==> config.mk <==
export PLATFORM = ihp-sg13g2
export DESIGN_NAME = pid_out_clamp_frame
export DESIGN_NICKNAME = d
export VERILOG_FILES = /design/src/rtl/pid_out_clamp_frame_pkg.sv /design/src/rtl/pid_out_clamp_frame_fp64_clamp.sv /design/src/rtl/pid_out_clamp_frame.sv
export SDC_FILE = /design/constraint.sdc
export NUM_CORES = 1
export LEC_CHECK = 0
export CAP_MARGIN = 10
export CORE_ASPECT_RATIO = 0.75
export CORE_UTILIZATION = 40
export CTS_CLUSTER_DIAMETER = 150
export DETAILED_ROUTE_END_ITERATION = 8
export DONT_BUFFER_PORTS = 1
export PLACE_DENSITY = 0.63
export SYNTH_ARGS = -nofsm -noshare
export SYNTH_HDL_FRONTEND = slang
export SYNTH_SLANG_ARGS = --single-unit
==> constraint.sdc <==
create_clock -name clk -period 17.4 [get_ports clk]
set_clock_uncertainty 0.2 [all_clocks]
set_input_delay 3.48 -clock clk [delete_from_list [all_inputs] [get_ports clk]]
set_output_delay 3.48 -clock clk [all_outputs]
set_load 0.01 [all_outputs]
==> src/rtl/pid_out_clamp_frame_pkg.sv <==
// Shared FP64 helpers for the PID output limiter stages: constants, an order key and a NaN test.
// The NaN macro lives at file scope so every file that imports the package can use it.
`ifndef FP64_IS_NAN
`define FP64_IS_NAN(x) ((x[62:52] == 11'h7FF) && (x[51:0] != 52'h0))
`endif

package pid_out_clamp_frame_pkg;

  typedef logic [63:0] fp64_t;

  localparam fp64_t FP64_ONE  = 64'h3FF0_0000_0000_0000;
  localparam fp64_t FP64_ZERO = 64'h0000_0000_0000_0000;

  // Maps a double onto an unsigned key whose ordering matches the numeric ordering (-0.0 < +0.0).
  function automatic fp64_t fp64_key(input fp64_t x);
    fp64_key = x[63] ? ~x : {1'b1, x[62:0]};
  endfunction

endpackage

==> src/rtl/pid_out_clamp_frame_fp64_clamp.sv <==
// Two-stage FP64 limiter: stage 1 registers the sample and its order key, stage 2 selects
// the sample or a limit and flags which side saturated. NaN always goes to LIM_LO.
module fp64_clamp
  import pid_out_clamp_frame_pkg::*;
#(
  parameter int unsigned      WIDTH  = 64,
  parameter logic [WIDTH-1:0] LIM_HI = FP64_ONE,
  parameter logic [WIDTH-1:0] LIM_LO = FP64_ZERO
) (
  input  logic             clk,
  input  logic             rst_user,
  input  logic             in_vld,
  input  logic [WIDTH-1:0] in_x,
  output logic             out_vld,
  output logic [WIDTH-1:0] out_y,
  output logic             out_hi,
  output logic             out_lo
);

  localparam fp64_t KEY_HI = fp64_key(LIM_HI);
  localparam fp64_t KEY_LO = fp64_key(LIM_LO);

  logic             vld1_r;
  logic [WIDTH-1:0] x1_r;
  fp64_t            key1_r;
  logic             nan1_r;
  logic [WIDTH-1:0] sel_y_s;
  logic             sel_hi_s;
  logic             sel_lo_s;
  logic             vld2_r;
  logic [WIDTH-1:0] y2_r;
  logic             hi2_r;
  logic             lo2_r;

  // Stage 1: capture sample, valid, order key and NaN class.
  always_ff @(posedge clk or posedge rst_user) begin
    if (rst_user) begin
      vld1_r <= 1'b0;
      x1_r   <= {WIDTH{1'b0}};
      key1_r <= 64'h0;
      nan1_r <= 1'b0;
    end else begin
      vld1_r <= in_vld;
      x1_r   <= in_x;
      key1_r <= fp64_key(in_x);
      nan1_r <= `FP64_IS_NAN(in_x);
    end
  end

  // Stage 2 select: NaN is checked first because a positive NaN keys above every number.
  always_comb begin
    sel_y_s  = x1_r;
    sel_hi_s = 1'b0;
    sel_lo_s = 1'b0;
    if (nan1_r) begin
      sel_y_s  = LIM_LO;
      sel_lo_s = 1'b1;
    end else if (key1_r > KEY_HI) begin
      sel_y_s  = LIM_HI;
      sel_hi_s = 1'b1;
    end else if (key1_r < KEY_LO) begin
      sel_y_s  = LIM_LO;
      sel_lo_s = 1'b1;
    end else begin
      sel_y_s  = x1_r;
    end
  end

  // Stage 2 register.
  always_ff @(posedge clk or posedge rst_user) begin
    if (rst_user) begin
      vld2_r <= 1'b0;
      y2_r   <= {WIDTH{1'b0}};
      hi2_r  <= 1'b0;
      lo2_r  <= 1'b0;
    end else begin
      vld2_r <= vld1_r;
      y2_r   <= sel_y_s;
      hi2_r  <= sel_hi_s;
      lo2_r  <= sel_lo_s;
    end
  end

  assign out_vld = vld2_r;
  assign out_y   = y2_r;
  assign out_hi  = hi2_r;
  assign out_lo  = lo2_r;

endmodule

==> src/rtl/pid_out_clamp_frame.sv <==
// Clamps the time-multiplexed PID output per turbine and assembles it into a channel frame
// with a registered random-access read port, frame completion pulse and saturation flags.
module pid_out_clamp_frame
  import pid_out_clamp_frame_pkg::*;
#(
  parameter int unsigned      WIDTH  = 64,
  parameter int unsigned      N_CH   = 8,
  parameter int unsigned      IDX_W  = 8,
  parameter logic [WIDTH-1:0] LIM_HI = 64'h3FF0_0000_0000_0000,
  parameter logic [WIDTH-1:0] LIM_LO = 64'h0000_0000_0000_0000
) (
  input  logic             clk,
  input  logic             rst_user,
  input  logic             in_ena,
  input  logic [WIDTH-1:0] y_in,
  input  logic [IDX_W-1:0] rd_idx,
  output logic [WIDTH-1:0] rd_data,
  output logic [IDX_W-1:0] ch_idx,
  output logic             frame_done,
  output logic             sat_hi,
  output logic             sat_lo,
  output logic [15:0]      frame_cnt
);

  localparam int unsigned CH_W = (N_CH > 1) ? $clog2(N_CH) : 1;
  localparam logic [0:0]  ST_IDLE    = 1'b0;
  localparam logic [0:0]  ST_COLLECT = 1'b1;

  logic             cl_vld_s;
  logic [WIDTH-1:0] cl_y_s;
  logic             cl_hi_s;
  logic             cl_lo_s;
  logic [0:0]       state_r;
  logic [0:0]       state_nx_s;
  logic             first_s;
  logic             last_s;
  logic [IDX_W-1:0] ch_idx_r;
  logic             frame_done_r;
  logic             sat_hi_r;
  logic             sat_lo_r;
  logic [15:0]      frame_cnt_r;
  logic [WIDTH-1:0] rd_data_r;
  logic [WIDTH-1:0] frame_buf_r [N_CH];

  fp64_clamp #(
    .WIDTH  (WIDTH),
    .LIM_HI (LIM_HI),
    .LIM_LO (LIM_LO)
  ) u_clamp (
    .clk      (clk),
    .rst_user (rst_user),
    .in_vld   (in_ena),
    .in_x     (y_in),
    .out_vld  (cl_vld_s),
    .out_y    (cl_y_s),
    .out_hi   (cl_hi_s),
    .out_lo   (cl_lo_s)
  );

  // Frame position decode and next state.
  always_comb begin
    first_s    = (state_r == ST_IDLE);
    last_s     = (ch_idx_r == IDX_W'(N_CH - 1));
    state_nx_s = state_r;
    case (state_r)
      ST_IDLE: begin
        if (cl_vld_s && !last_s) state_nx_s = ST_COLLECT;
        else                     state_nx_s = ST_IDLE;
      end
      ST_COLLECT: begin
        if (cl_vld_s && last_s) state_nx_s = ST_IDLE;
        else                    state_nx_s = ST_COLLECT;
      end
      default: state_nx_s = ST_IDLE;
    endcase
  end

  // Channel counter, completion pulse and per-frame sticky flags (cleared by the frame's first write).
  always_ff @(posedge clk or posedge rst_user) begin
    if (rst_user) begin
      state_r      <= ST_IDLE;
      ch_idx_r     <= {IDX_W{1'b0}};
      frame_done_r <= 1'b0;
      sat_hi_r     <= 1'b0;
      sat_lo_r     <= 1'b0;
      frame_cnt_r  <= 16'h0000;
    end else begin
      state_r      <= state_nx_s;
      frame_done_r <= cl_vld_s && last_s;
      if (cl_vld_s) begin
        ch_idx_r <= last_s ? {IDX_W{1'b0}} : ch_idx_r + IDX_W'(1);
        sat_hi_r <= first_s ? cl_hi_s : (sat_hi_r | cl_hi_s);
        sat_lo_r <= first_s ? cl_lo_s : (sat_lo_r | cl_lo_s);
        if (last_s) frame_cnt_r <= frame_cnt_r + 16'd1;
      end
    end
  end

  // Frame buffer write.
  always_ff @(posedge clk or posedge rst_user) begin
    if (rst_user) begin
      for (int i = 0; i < int'(N_CH); i++) frame_buf_r[i] <= {WIDTH{1'b0}};
    end else if (cl_vld_s) begin
      frame_buf_r[ch_idx_r[CH_W-1:0]] <= cl_y_s;
    end
  end

  // Registered read port; reads the pre-write contents, out-of-range addresses return zero.
  always_ff @(posedge clk or posedge rst_user) begin
    if (rst_user) begin
      rd_data_r <= {WIDTH{1'b0}};
    end else if (rd_idx < IDX_W'(N_CH)) begin
      rd_data_r <= frame_buf_r[rd_idx[CH_W-1:0]];
    end else begin
      rd_data_r <= {WIDTH{1'b0}};
    end
  end

  assign rd_data    = rd_data_r;
  assign ch_idx     = ch_idx_r;
  assign frame_done = frame_done_r;
  assign sat_hi     = sat_hi_r;
  assign sat_lo     = sat_lo_r;
  assign frame_cnt  = frame_cnt_r;

endmodule

==> reports/qor.txt, run 1 <==
YS warnings: 1
Die Height: 375 µm
Pins over their slew limit: 0
CP arrival: 5.40 ns
Syn_area_per_cell: 28.1 µm²
Root buf cell: buf_16
Clock power share: 28.8%
Fin crit period: 5.43 ns
Crit. End Element: async pin
Seq/Total Area, Yosys: 63.6%
FMAX: 184 MHz
Outcome: finished, violations left
First-pass GRT wire length: 162 mm
Share of cells above drive strength 1: 8.33%
Residual DRC count: 0
Reg2Reg Capture Point: frame_buf_r[143]
Violated checks: fanout limit
Syn_nets: 2272
CP top delay family: buffers and inverters
Post-DRT Antenna Nets: 0
Internal power: 4700 µW
Synth top area cells: dfrbpq_1 (64%), mux2_1 (15%), mux4_1 (7.9%)
Number of diodes: 0
Core area: 0.152 mm²
Slew HR: 63.4%
Max Cap Violations: 0
HP Class: flop to flop
R2R Setup Slk: 14.48 ns
Worst VDD drop: 0.948 mV
Synth Register Bits: 801
Initial DRC count: 682
CP peak stage delay: 0.30 ns
# Post-CTS Setup Buffers: 0
Nets: 2416
Yosys top cell area share: 63.6%
DIE AREA: 0.183 mm²
Hold Vio Cnt, Final: 0
Cell leakage power: 5.89 µW
Drt first pass iters: 4
Layout area overhead: 8.01%
Post-synthesis cell type count: 32
Critical Path Fanout Max: 8
Row count: 89
Dpl hpwl: 77.5 mm
Slowest cell on crit path: buf_1
RD Place Congestion: 0.523
Worst setup startpoint: rst_user
Setup violations, final: 0
Unrepaired setup endpoints after global routing: false
Final core utilization: 43.7%
Final WL: 109 mm
Hold_ws: 0.0137 ns
IO buf count: 0
Worst Path Required: 17.37 ns
Worst skew pair latency: 0.36 ns
All-Layer GR Usage: 7.64%
Vias post-DR: 17300
Inserted Clock Buffers: 118
Leading area contributor after synthesis: dfrbpq_1
Avg WL per Cell: 46.5 µm
Reg2Reg Depth: 7
Vias in the first global route: 19600
Tap cells: 0
Clock H-tree levels: 4
Critical R2R Launch: ch_idx[2]
Post-synthesis cell area: 0.0617 mm²
Clock sinks: 801
Psw: 952 µW
DR vias/cell: 7.33
Overall Power: 5650 µW
Starting Density: 40.5%
Initial antenna violation count: 1
Synth Instances: 2197
Post-CTS Hold Buffers: 0
Flop pwr share: 59.4%
Die W: 488 µm
Crit path cell chain: inv_1 > buf_1 > buf_1 > buf_1 > buf_1 > buf_1 > buf_1 > buf_1
Setup TNS: 0 ns
Max-fanout violation count: 1
Crit path depth: 8
Worst Tran Pin Value: 0.917 ns
P per Cell Area: 84.9 mW/mm²
Buffers plus inverters on the worst setup path: 8
Largest net degree at the start of global routing: 129
Logic pwr share: 11.8%
CTS Buffer Depth: 3
Critical Path End: frame_buf_r[504]
Clock slew at reported path FFs: 0.02 ns
IO Pins: 166
Crit start category: primary input
CTS resizes: 0
GRT overflow: 0
Switching share of power: 16.8%
Critical path type: primary input to async pin
Cell mode on critical path: buf_1
TritonCTS clock tree: built
Final Cycle Share: 31.2%
==> Yosys cell counts <==
cell type / n
buf_4: 35
xnor2_1: 22
buf_1: 95
a22oi_1: 2
inv_1: 73
nor2_1: 8
nor3_2: 2
nand4_1: 17
and4_1: 2
or2_1: 1
a21oi_1: 68
nor2b_2: 2
nand3_1: 13
nand2_1: 76
o21ai_1: 10
a221oi_1: 11
or4_1: 3
nand2b_1: 68
nor3_1: 12
mux2_1: 512
mux4_1: 128
nor4_1: 19
buf_8: 38
xor2_1: 65
nand3b_1: 1
buf_2: 41
and2_1: 5
dfrbpq_1: 801
nor4_2: 10
buf_16: 5
a21oi_2: 50
nor2_2: 2
==> cells by family after synthesis <==
logic type             synth area share [%]
XOR/XNOR                               2.05
flip-flops                             63.6
multiplexers                           23.0
AO/OA/AOI/OAI                          2.62
buffers and inverters                  5.01
AND/OR/NAND/NOR                        3.70
==> flip-flops by register name (all words and copies together), names as in the netlist, 8 cells and up <==
name / count
frame_cnt: 16
rd_data: 64
u_clamp.key1_r: 64
ch_idx: 8
frame_buf_r: 512
u_clamp.out_y: 64
u_clamp.x1_r: 64
==> power by group through the flow <==
stage | sequential (µW) | clock [µW] | combinational [µW]
6_report | 3360 | 1630 | 666
5_1_grt | 3400 | 1690 | 725
4_1_cts | 3360 | 1630 | 673
3_5_place_dp | 3380 | 0 | 669
3_3_place_gp | 3360 | 0 | 661
2_1_floorplan | 3430 | 0 | 617
==> placed cells by master (no fill, tap or decap) <==
cell	n
dfrbpq_1	801
mux2_1	512
buf_1	238
buf_16	130
mux4_1	128
nand2_1	76
inv_1	74
nand2b_1	68
a21oi_1	68
xor2_1	65
a21oi_2	50
xnor2_1	22
nor4_1	19
nand4_1	17
nand3_1	13
nor3_1	12
a221oi_1	11
nor4_2	10
o21ai_1	10
nor2_1	8
and2_1	5
or4_1	3
nor2b_2	2
nor2_2	2
nor3_2	2
and4_1	2
a22oi_1	2
nand3b_1	1
or2_1	1
==> layer usage <==
metal	wire length [µm]	GRT usage [%]	up-vias
Metal1	-	-	8819
Metal2	53400	16.4	8319
Metal3	55400	14.2	110
Metal4	594	0.00447	2
Metal5	2	0	-
==> metrics by stage <==
step / setup slack [ns] / instances / instance area, µm²
finish: 11.97 / 2352 / 66600
global route: 11.86 / 2352 / 66600
CTS: 12.00 / 2352 / 66600
detailed placement: 11.58 / 2221 / 60700
global placement: 11.64 / 2221 / 60700
floorplan: 0.0917 / 2197 / 61700
==> area by class of cell <==
class	instances	area (µm²)
fillers	8198	85700
inverters	73	397
flip-flops and latches	801	39200
clock inverters	1	5.44
multi-input cells	1109	19300
clock buffers	130	5900
repair buffers	238	1730
==> worst min path at each step <==
stage                    from         endpoint  slack (ns)  cells past startpoint
6_report       u_clamp.vld1_r  u_clamp.out_vld        0.01                      0
4_1_cts        u_clamp.vld1_r  u_clamp.out_vld        0.01                      0
3_5_place_dp   u_clamp.vld1_r  u_clamp.out_vld       0.005                      0
2_1_floorplan  u_clamp.vld1_r  u_clamp.out_vld       -0.02                      0
5_1_grt        u_clamp.vld1_r  u_clamp.out_vld        0.01                      0
3_3_place_gp   u_clamp.vld1_r  u_clamp.out_vld       0.005                      0
==> worst reg2reg max path: cells and delay by family (launching register included) <==
family                 cells  stage delay (ns)
DFF                        1             0.22
and+or+nand+nor            1             0.72
muxes                      1             0.23
buffers and inverters      5             1.40
(Power assumes the default switching activity.)
==> run 2: changes to the inputs <==
Settings changed: ABC_AREA set to 1, PLACE_DENSITY 0.63 to 0.61.
Clock period 17.4 ns to 5.5 ns, I/O delays scaled along.
==> reports/qor.txt, run 2 <==
Final Cycle Share: 53.1%
Slew HR: 50.8%
Metal3 routed WL: 61.7 mm
IO buf count: 0
Pins over their slew limit: 0
Die W: 486 µm
Post-DRT Antenna Nets: 0
Clock H-tree levels: 4
Hold path endpoint: u_clamp.out_y[62]
Routed Metal4 length: 919 µm
Die Height: 373 µm
Max reg flops: 512
Dpl hpwl: 85.8 mm
Seq/Total Area, Yosys: 64.3%
CTS Buffer Depth: 3
Row count: 89
Most common cell after layout, fill and taps aside: dfrbpq_1
Tap cells: 0
Residual DRC count: 0
Synth cell count leaders: dfrbpq_1 (801), o21ai_1 (710), nand2_1 (545)
Hold Vio Cnt, Final: 0
Starting Density: 40.3%
Most common cell in the netlist: dfrbpq_1
P per Cell Area: 258 mW/mm²
GRT overflow: 0
Most used DFF post-synth: dfrbpq_1
Vias post-DR: 23400
Worst skew pair latency: 0.36 ns
Syn_area_per_cell: 18.4 µm²
Crit start category: primary input
Area of the multi-input gates: 0.0186 mm²
Worst Tran Pin Value: 1.23 ns
Post-synthesis cell area: 0.0610 mm²
Reg2Reg Capture Point: frame_buf_r[468]
Post-Place Cells: 3502
Yosys top cell area share: 64.3%
Setup TNS: 0 ns
# fillers: 8765
DR vias/cell: 6.45
Outcome: finished, violations left
Cell leakage power: 5.63 µW
Reg2Reg Depth: 9
Overall Power: 17500 µW
Max-fanout violation count: 1
Most frequent cells in the layout: dfrbpq_1 (801), o21ai_1 (710), nand2_1 (545), buf_1 (416), a21oi_1 (261)
HP Class: flop to flop
Critical path type: primary input to flop
Post-synthesis cell type count: 30
Inserted Clock Buffers: 118
Initial antenna violation count: 0
IO Pins: 166
Wl on Metal2: 52.8 mm
Worst VDD drop: 4.92 mV
Post-CTS Hold Buffers: 1
Hold_ws: 0.0598 ns
YS warnings: 1
Largest net degree at the start of global routing: 194
Nets: 3698
Reg area: 0.0392 mm²
Violated checks: fanout limit
# Post-CTS Setup Buffers: 0
Clock sinks: 801
Final core utilization: 44.9%
Hold Startpoint: u_clamp.x1_r[62]
Avg WL per Cell: 31.8 µm
Number of diodes: 0
First-pass GRT wire length: 175 mm
Share of cells above drive strength 1: 4.05%
Leading area contributor after synthesis: dfrbpq_1
Worst Path Required: 5.52 ns
CTS resizes: 0
Critical R2R Launch: u_clamp.out_vld
R2R Setup Slk: 3.01 ns
Final WL: 115 mm
Synth Register Bits: 801
DIE AREA: 0.181 mm²
RD Place Congestion: 0.505
Critical Path Fanout Max: 8
Vias in the first global route: 24800
Max Cap Violations: 0
Drt first pass iters: 5
TritonCTS clock tree: built
Layout area overhead: 11.5%
Worst hold path depth: 2
Synth Instances: 3323
Reg with most FFs: frame_buf_r
Unrepaired setup endpoints after global routing: false
Fin crit period: 2.92 ns
Fin cells: 3634
Crit. End Element: flop
Setup violations, final: 0
All-Layer GR Usage: 8.17%
Core area: 0.151 mm²
Syn_nets: 3398
Synth top area cells: dfrbpq_1 (64%), o21ai_1 (11%), nand2_1 (6.5%)
Initial DRC count: 1007
FMAX: 343 MHz
Root buf cell: buf_16
Clock slew at reported path FFs: 0.02 ns
CP arrival: 2.94 ns
[run 2: changes by cell type after synthesis, sizes merged, moves of 11 or more]
| cell | change |
|---|---|
| nand2 | +472 |
| a21oi | +143 |
| o21ai | +700 |
| inv | +147 |
| nor2 | +195 |
| mux4 | -128 |
| mux2 | -448 |
| buf | +29 |
| a221oi | -11 |
| a22oi | +62 |
[run 2: per-stage QoR]
stage / setup WS [ns] / area, µm²
after floorplan: 0.586 / 61000
after global placement: 2.24 / 62100
after detailed placement: 2.19 / 62100
after CTS: 2.63 / 68000
after global routing: 2.42 / 68000
final: 2.58 / 68000
[run 2: logic make-up (layout without fill, tap and decap cells)]
group	count (synthesis)	after routing	share of synthesized area, %
XOR/XNOR	81	81	1.93
buffers and inverters	463	774	5.22
AO/OA/AOI/OAI	1035	1035	15.6
multiplexers	64	64	1.90
flip-flops	801	801	64.3
AND/OR/NAND/NOR	879	879	11.0
[run 2: how the worst max path moves through the flow]
stage	end	startpoint	slack, ns	depth (start not counted)
after floorplan	ch_idx[0]	rst_user	0.59	1
final	rd_data[5]	rd_idx[5]	2.58	7
after detailed placement	rd_data[46]	rd_idx[2]	2.19	10
after global routing	rd_data[46]	rd_idx[2]	2.42	10
after CTS	rd_data[46]	rd_idx[2]	2.63	10
after global placement	rd_data[0]	rd_idx[5]	2.24	7
[run 2: final cells by class]
| type | count | area share, % |
|---|---|---|
| flip-flops and latches | 801 | 57.7 |
| multi-input cells | 2059 | 27.3 |
| repair buffers | 423 | 4.56 |
| clock buffers | 130 | 8.67 |
| clock inverters | 1 | 0.00800 |
| inverters | 220 | 1.78 |
[run 2: worst max-delay path: stages]
cell     delay [ns]
or2_1          0.09
nor4_1         0.92
buf_8          0.30
buf_2          0.14
buf_1          0.20
o21ai_1        0.09
a21oi_1        0.08
[run 2: routing by layer]
metal	global-route usage [%]	part of all wire, %
Metal5	0	0.0017
Metal4	0	0.80
Metal3	15.8	53
Metal2	16.8	46
[run 2: where the power goes]
group	internal, µW	total [µW]	switching [µW]
Clock	3430	5150	1720
Combinational	767	1920	1150
Sequential	9940	10500	514
==> run 3: changes to the inputs <==
Settings changed: ABC_AREA 1 to 0, PLACE_DENSITY 0.61 to 0.63.
Clock period 5.5 ns to 2.64 ns, I/O delays scaled along.
==> reports/qor.txt, run 3 (synthesized netlist as in run 1, its figures left out) <==
Reg2Reg Depth: 6
Crit. End Element: flop
Max reg flops: 512
P per Cell Area: 549 mW/mm²
Critical path type: flop to flop
Max Cap Violations: 0
Die W: 488 µm
Final Cycle Share: 77.1%
Final WL: 113 mm
DR vias/cell: 7.32
FMAX: 491 MHz
Fin crit period: 2.03 ns
Avg WL per Cell: 46.0 µm
All-Layer GR Usage: 7.86%
Vias post-DR: 18000
Critical Path Fanout Max: 8
Number of diodes: 0
Pins over their slew limit: 0
Residual DRC count: 0
Most frequent cells in the layout: dfrbpq_1 (801), mux2_1 (512), buf_1 (217), buf_16 (130), mux4_1 (128)
Clock H-tree levels: 4
Core area: 0.152 mm²
Setup TNS: 0 ns
Vias in the first global route: 20100
DIE AREA: 0.183 mm²
Most common cell after layout, fill and taps aside: dfrbpq_1
Die Height: 375 µm
Post-DRT Antenna Nets: 0
IO buf count: 0
Max-fanout violation count: 2
Worst skew pair latency: 0.36 ns
Worst Tran Pin Value: 0.472 ns
Nets: 2517
R2R Setup Slk: 0.61 ns
First-pass GRT wire length: 166 mm
RD Place Congestion: 0.523
Unrepaired setup endpoints after global routing: false
CP arrival: 2.07 ns
Largest net degree at the start of global routing: 129
Share of cells above drive strength 1: 9.95%
Drt first pass iters: 4
Worst hold path depth: 2
Initial antenna violation count: 1
Crit start category: flop
IO Pins: 166
Hold_ws: 0.0485 ns
Flop pwr share: 59.2%
Post-CTS Hold Buffers: 64
Initial DRC count: 679
Root buf cell: buf_16
CTS resizes: 0
Clock slew at reported path FFs: 0.02 ns
Reg with most FFs: frame_buf_r
HP Class: flop to flop
Inserted Clock Buffers: 118
Starting Density: 40.5%
CTS Buffer Depth: 3
Layout area overhead: 10.6%
Logic pwr share: 12.2%
GRT overflow: 0
TritonCTS clock tree: built
Psw: 6380 µW
Cell leakage power: 5.83 µW
Worst VDD drop: 8.21 mV
Clock sinks: 801
Row count: 89
Dpl hpwl: 78.7 mm
Switching share of power: 17.0%
Tap cells: 0
Hold Vio Cnt, Final: 0
Internal power: 31100 µW
Worst Path Required: 2.67 ns
Final core utilization: 44.8%
Clock power share: 28.7%
# Post-CTS Setup Buffers: 0
Setup violations, final: 0
Violated checks: fanout limit
Outcome: finished, violations left
Slew HR: 81.2%
run 3: changes by cell type in the layout (fill, tap and decap cells not counted), moves of 145 or more:
cell     before  now
buf_1       416  217
o21ai_1     710   10
nand2_1     545   76
a21oi_1     261   68
inv_1       218   73
nor2_1      202    8
mux2_1       64  512
run 3: power groups by stage:
stage	Sequential [µW]	Clock, µW	Combinational, µW
6_report	22100	10700	4560
4_1_cts	22200	10800	4580
5_1_grt	22400	11200	4940
3_3_place_gp	22100	0	4390
2_1_floorplan	21700	0	4070
3_5_place_dp	22300	0	4470
run 3: cell type report:
cell class                      count  area (µm²)
Clock buffer                      130        5900
Clock inverter                      1        5.44
Fill cell                        8110       84100
Inverter                           73         426
Multi-Input combinational cell   1109       19300
Sequential cell                   801       39200
Timing Repair Buffer              339        3310
run 3: worst paths after layout:
| kind | from | end |
|---|---|---|
| setup reg to reg | u_clamp.key1_r[11] | u_clamp.out_y[45] |
| hold reg to reg | u_clamp.x1_r[0] | u_clamp.out_y[0] |
| min in group asynchronous | rst_user | frame_buf_r[367] |
| hold / removal | u_clamp.x1_r[0] | u_clamp.out_y[0] |
| max in group asynchronous | rst_user | frame_buf_r[228] |
| setup / recovery | u_clamp.key1_r[11] | u_clamp.out_y[45] |
run 3: through the flow:
step	power (µW)	cells	setup slack, ns	cell area [µm²]
2_1_floorplan	25800	2197	0.818	61700
3_3_place_gp	26500	2247	0.610	61100
3_5_place_dp	26700	2247	0.598	61100
4_1_cts	37500	2442	0.593	68000
5_1_grt	38600	2453	0.440	68200
6_report	37400	2453	0.605	68200
run 3: critical path, stage by stage, from the launching register on:
cell	delay, ns
dfrbpq_1	0.17
nor4_2	0.18
nand4_1	0.40
or4_1	0.39
buf_1	0.22
buf_1	0.23
a21oi_2	0.11
run 3: layer usage:
layer / GRT usage [%] / routed length, µm / part of all wire (%)
Metal4: 0.0514 / 1040 / 0.92
Metal2: 17.2 / 55400 / 49
Metal3: 14.3 / 56500 / 50
Metal5: 0 / 0 / 0
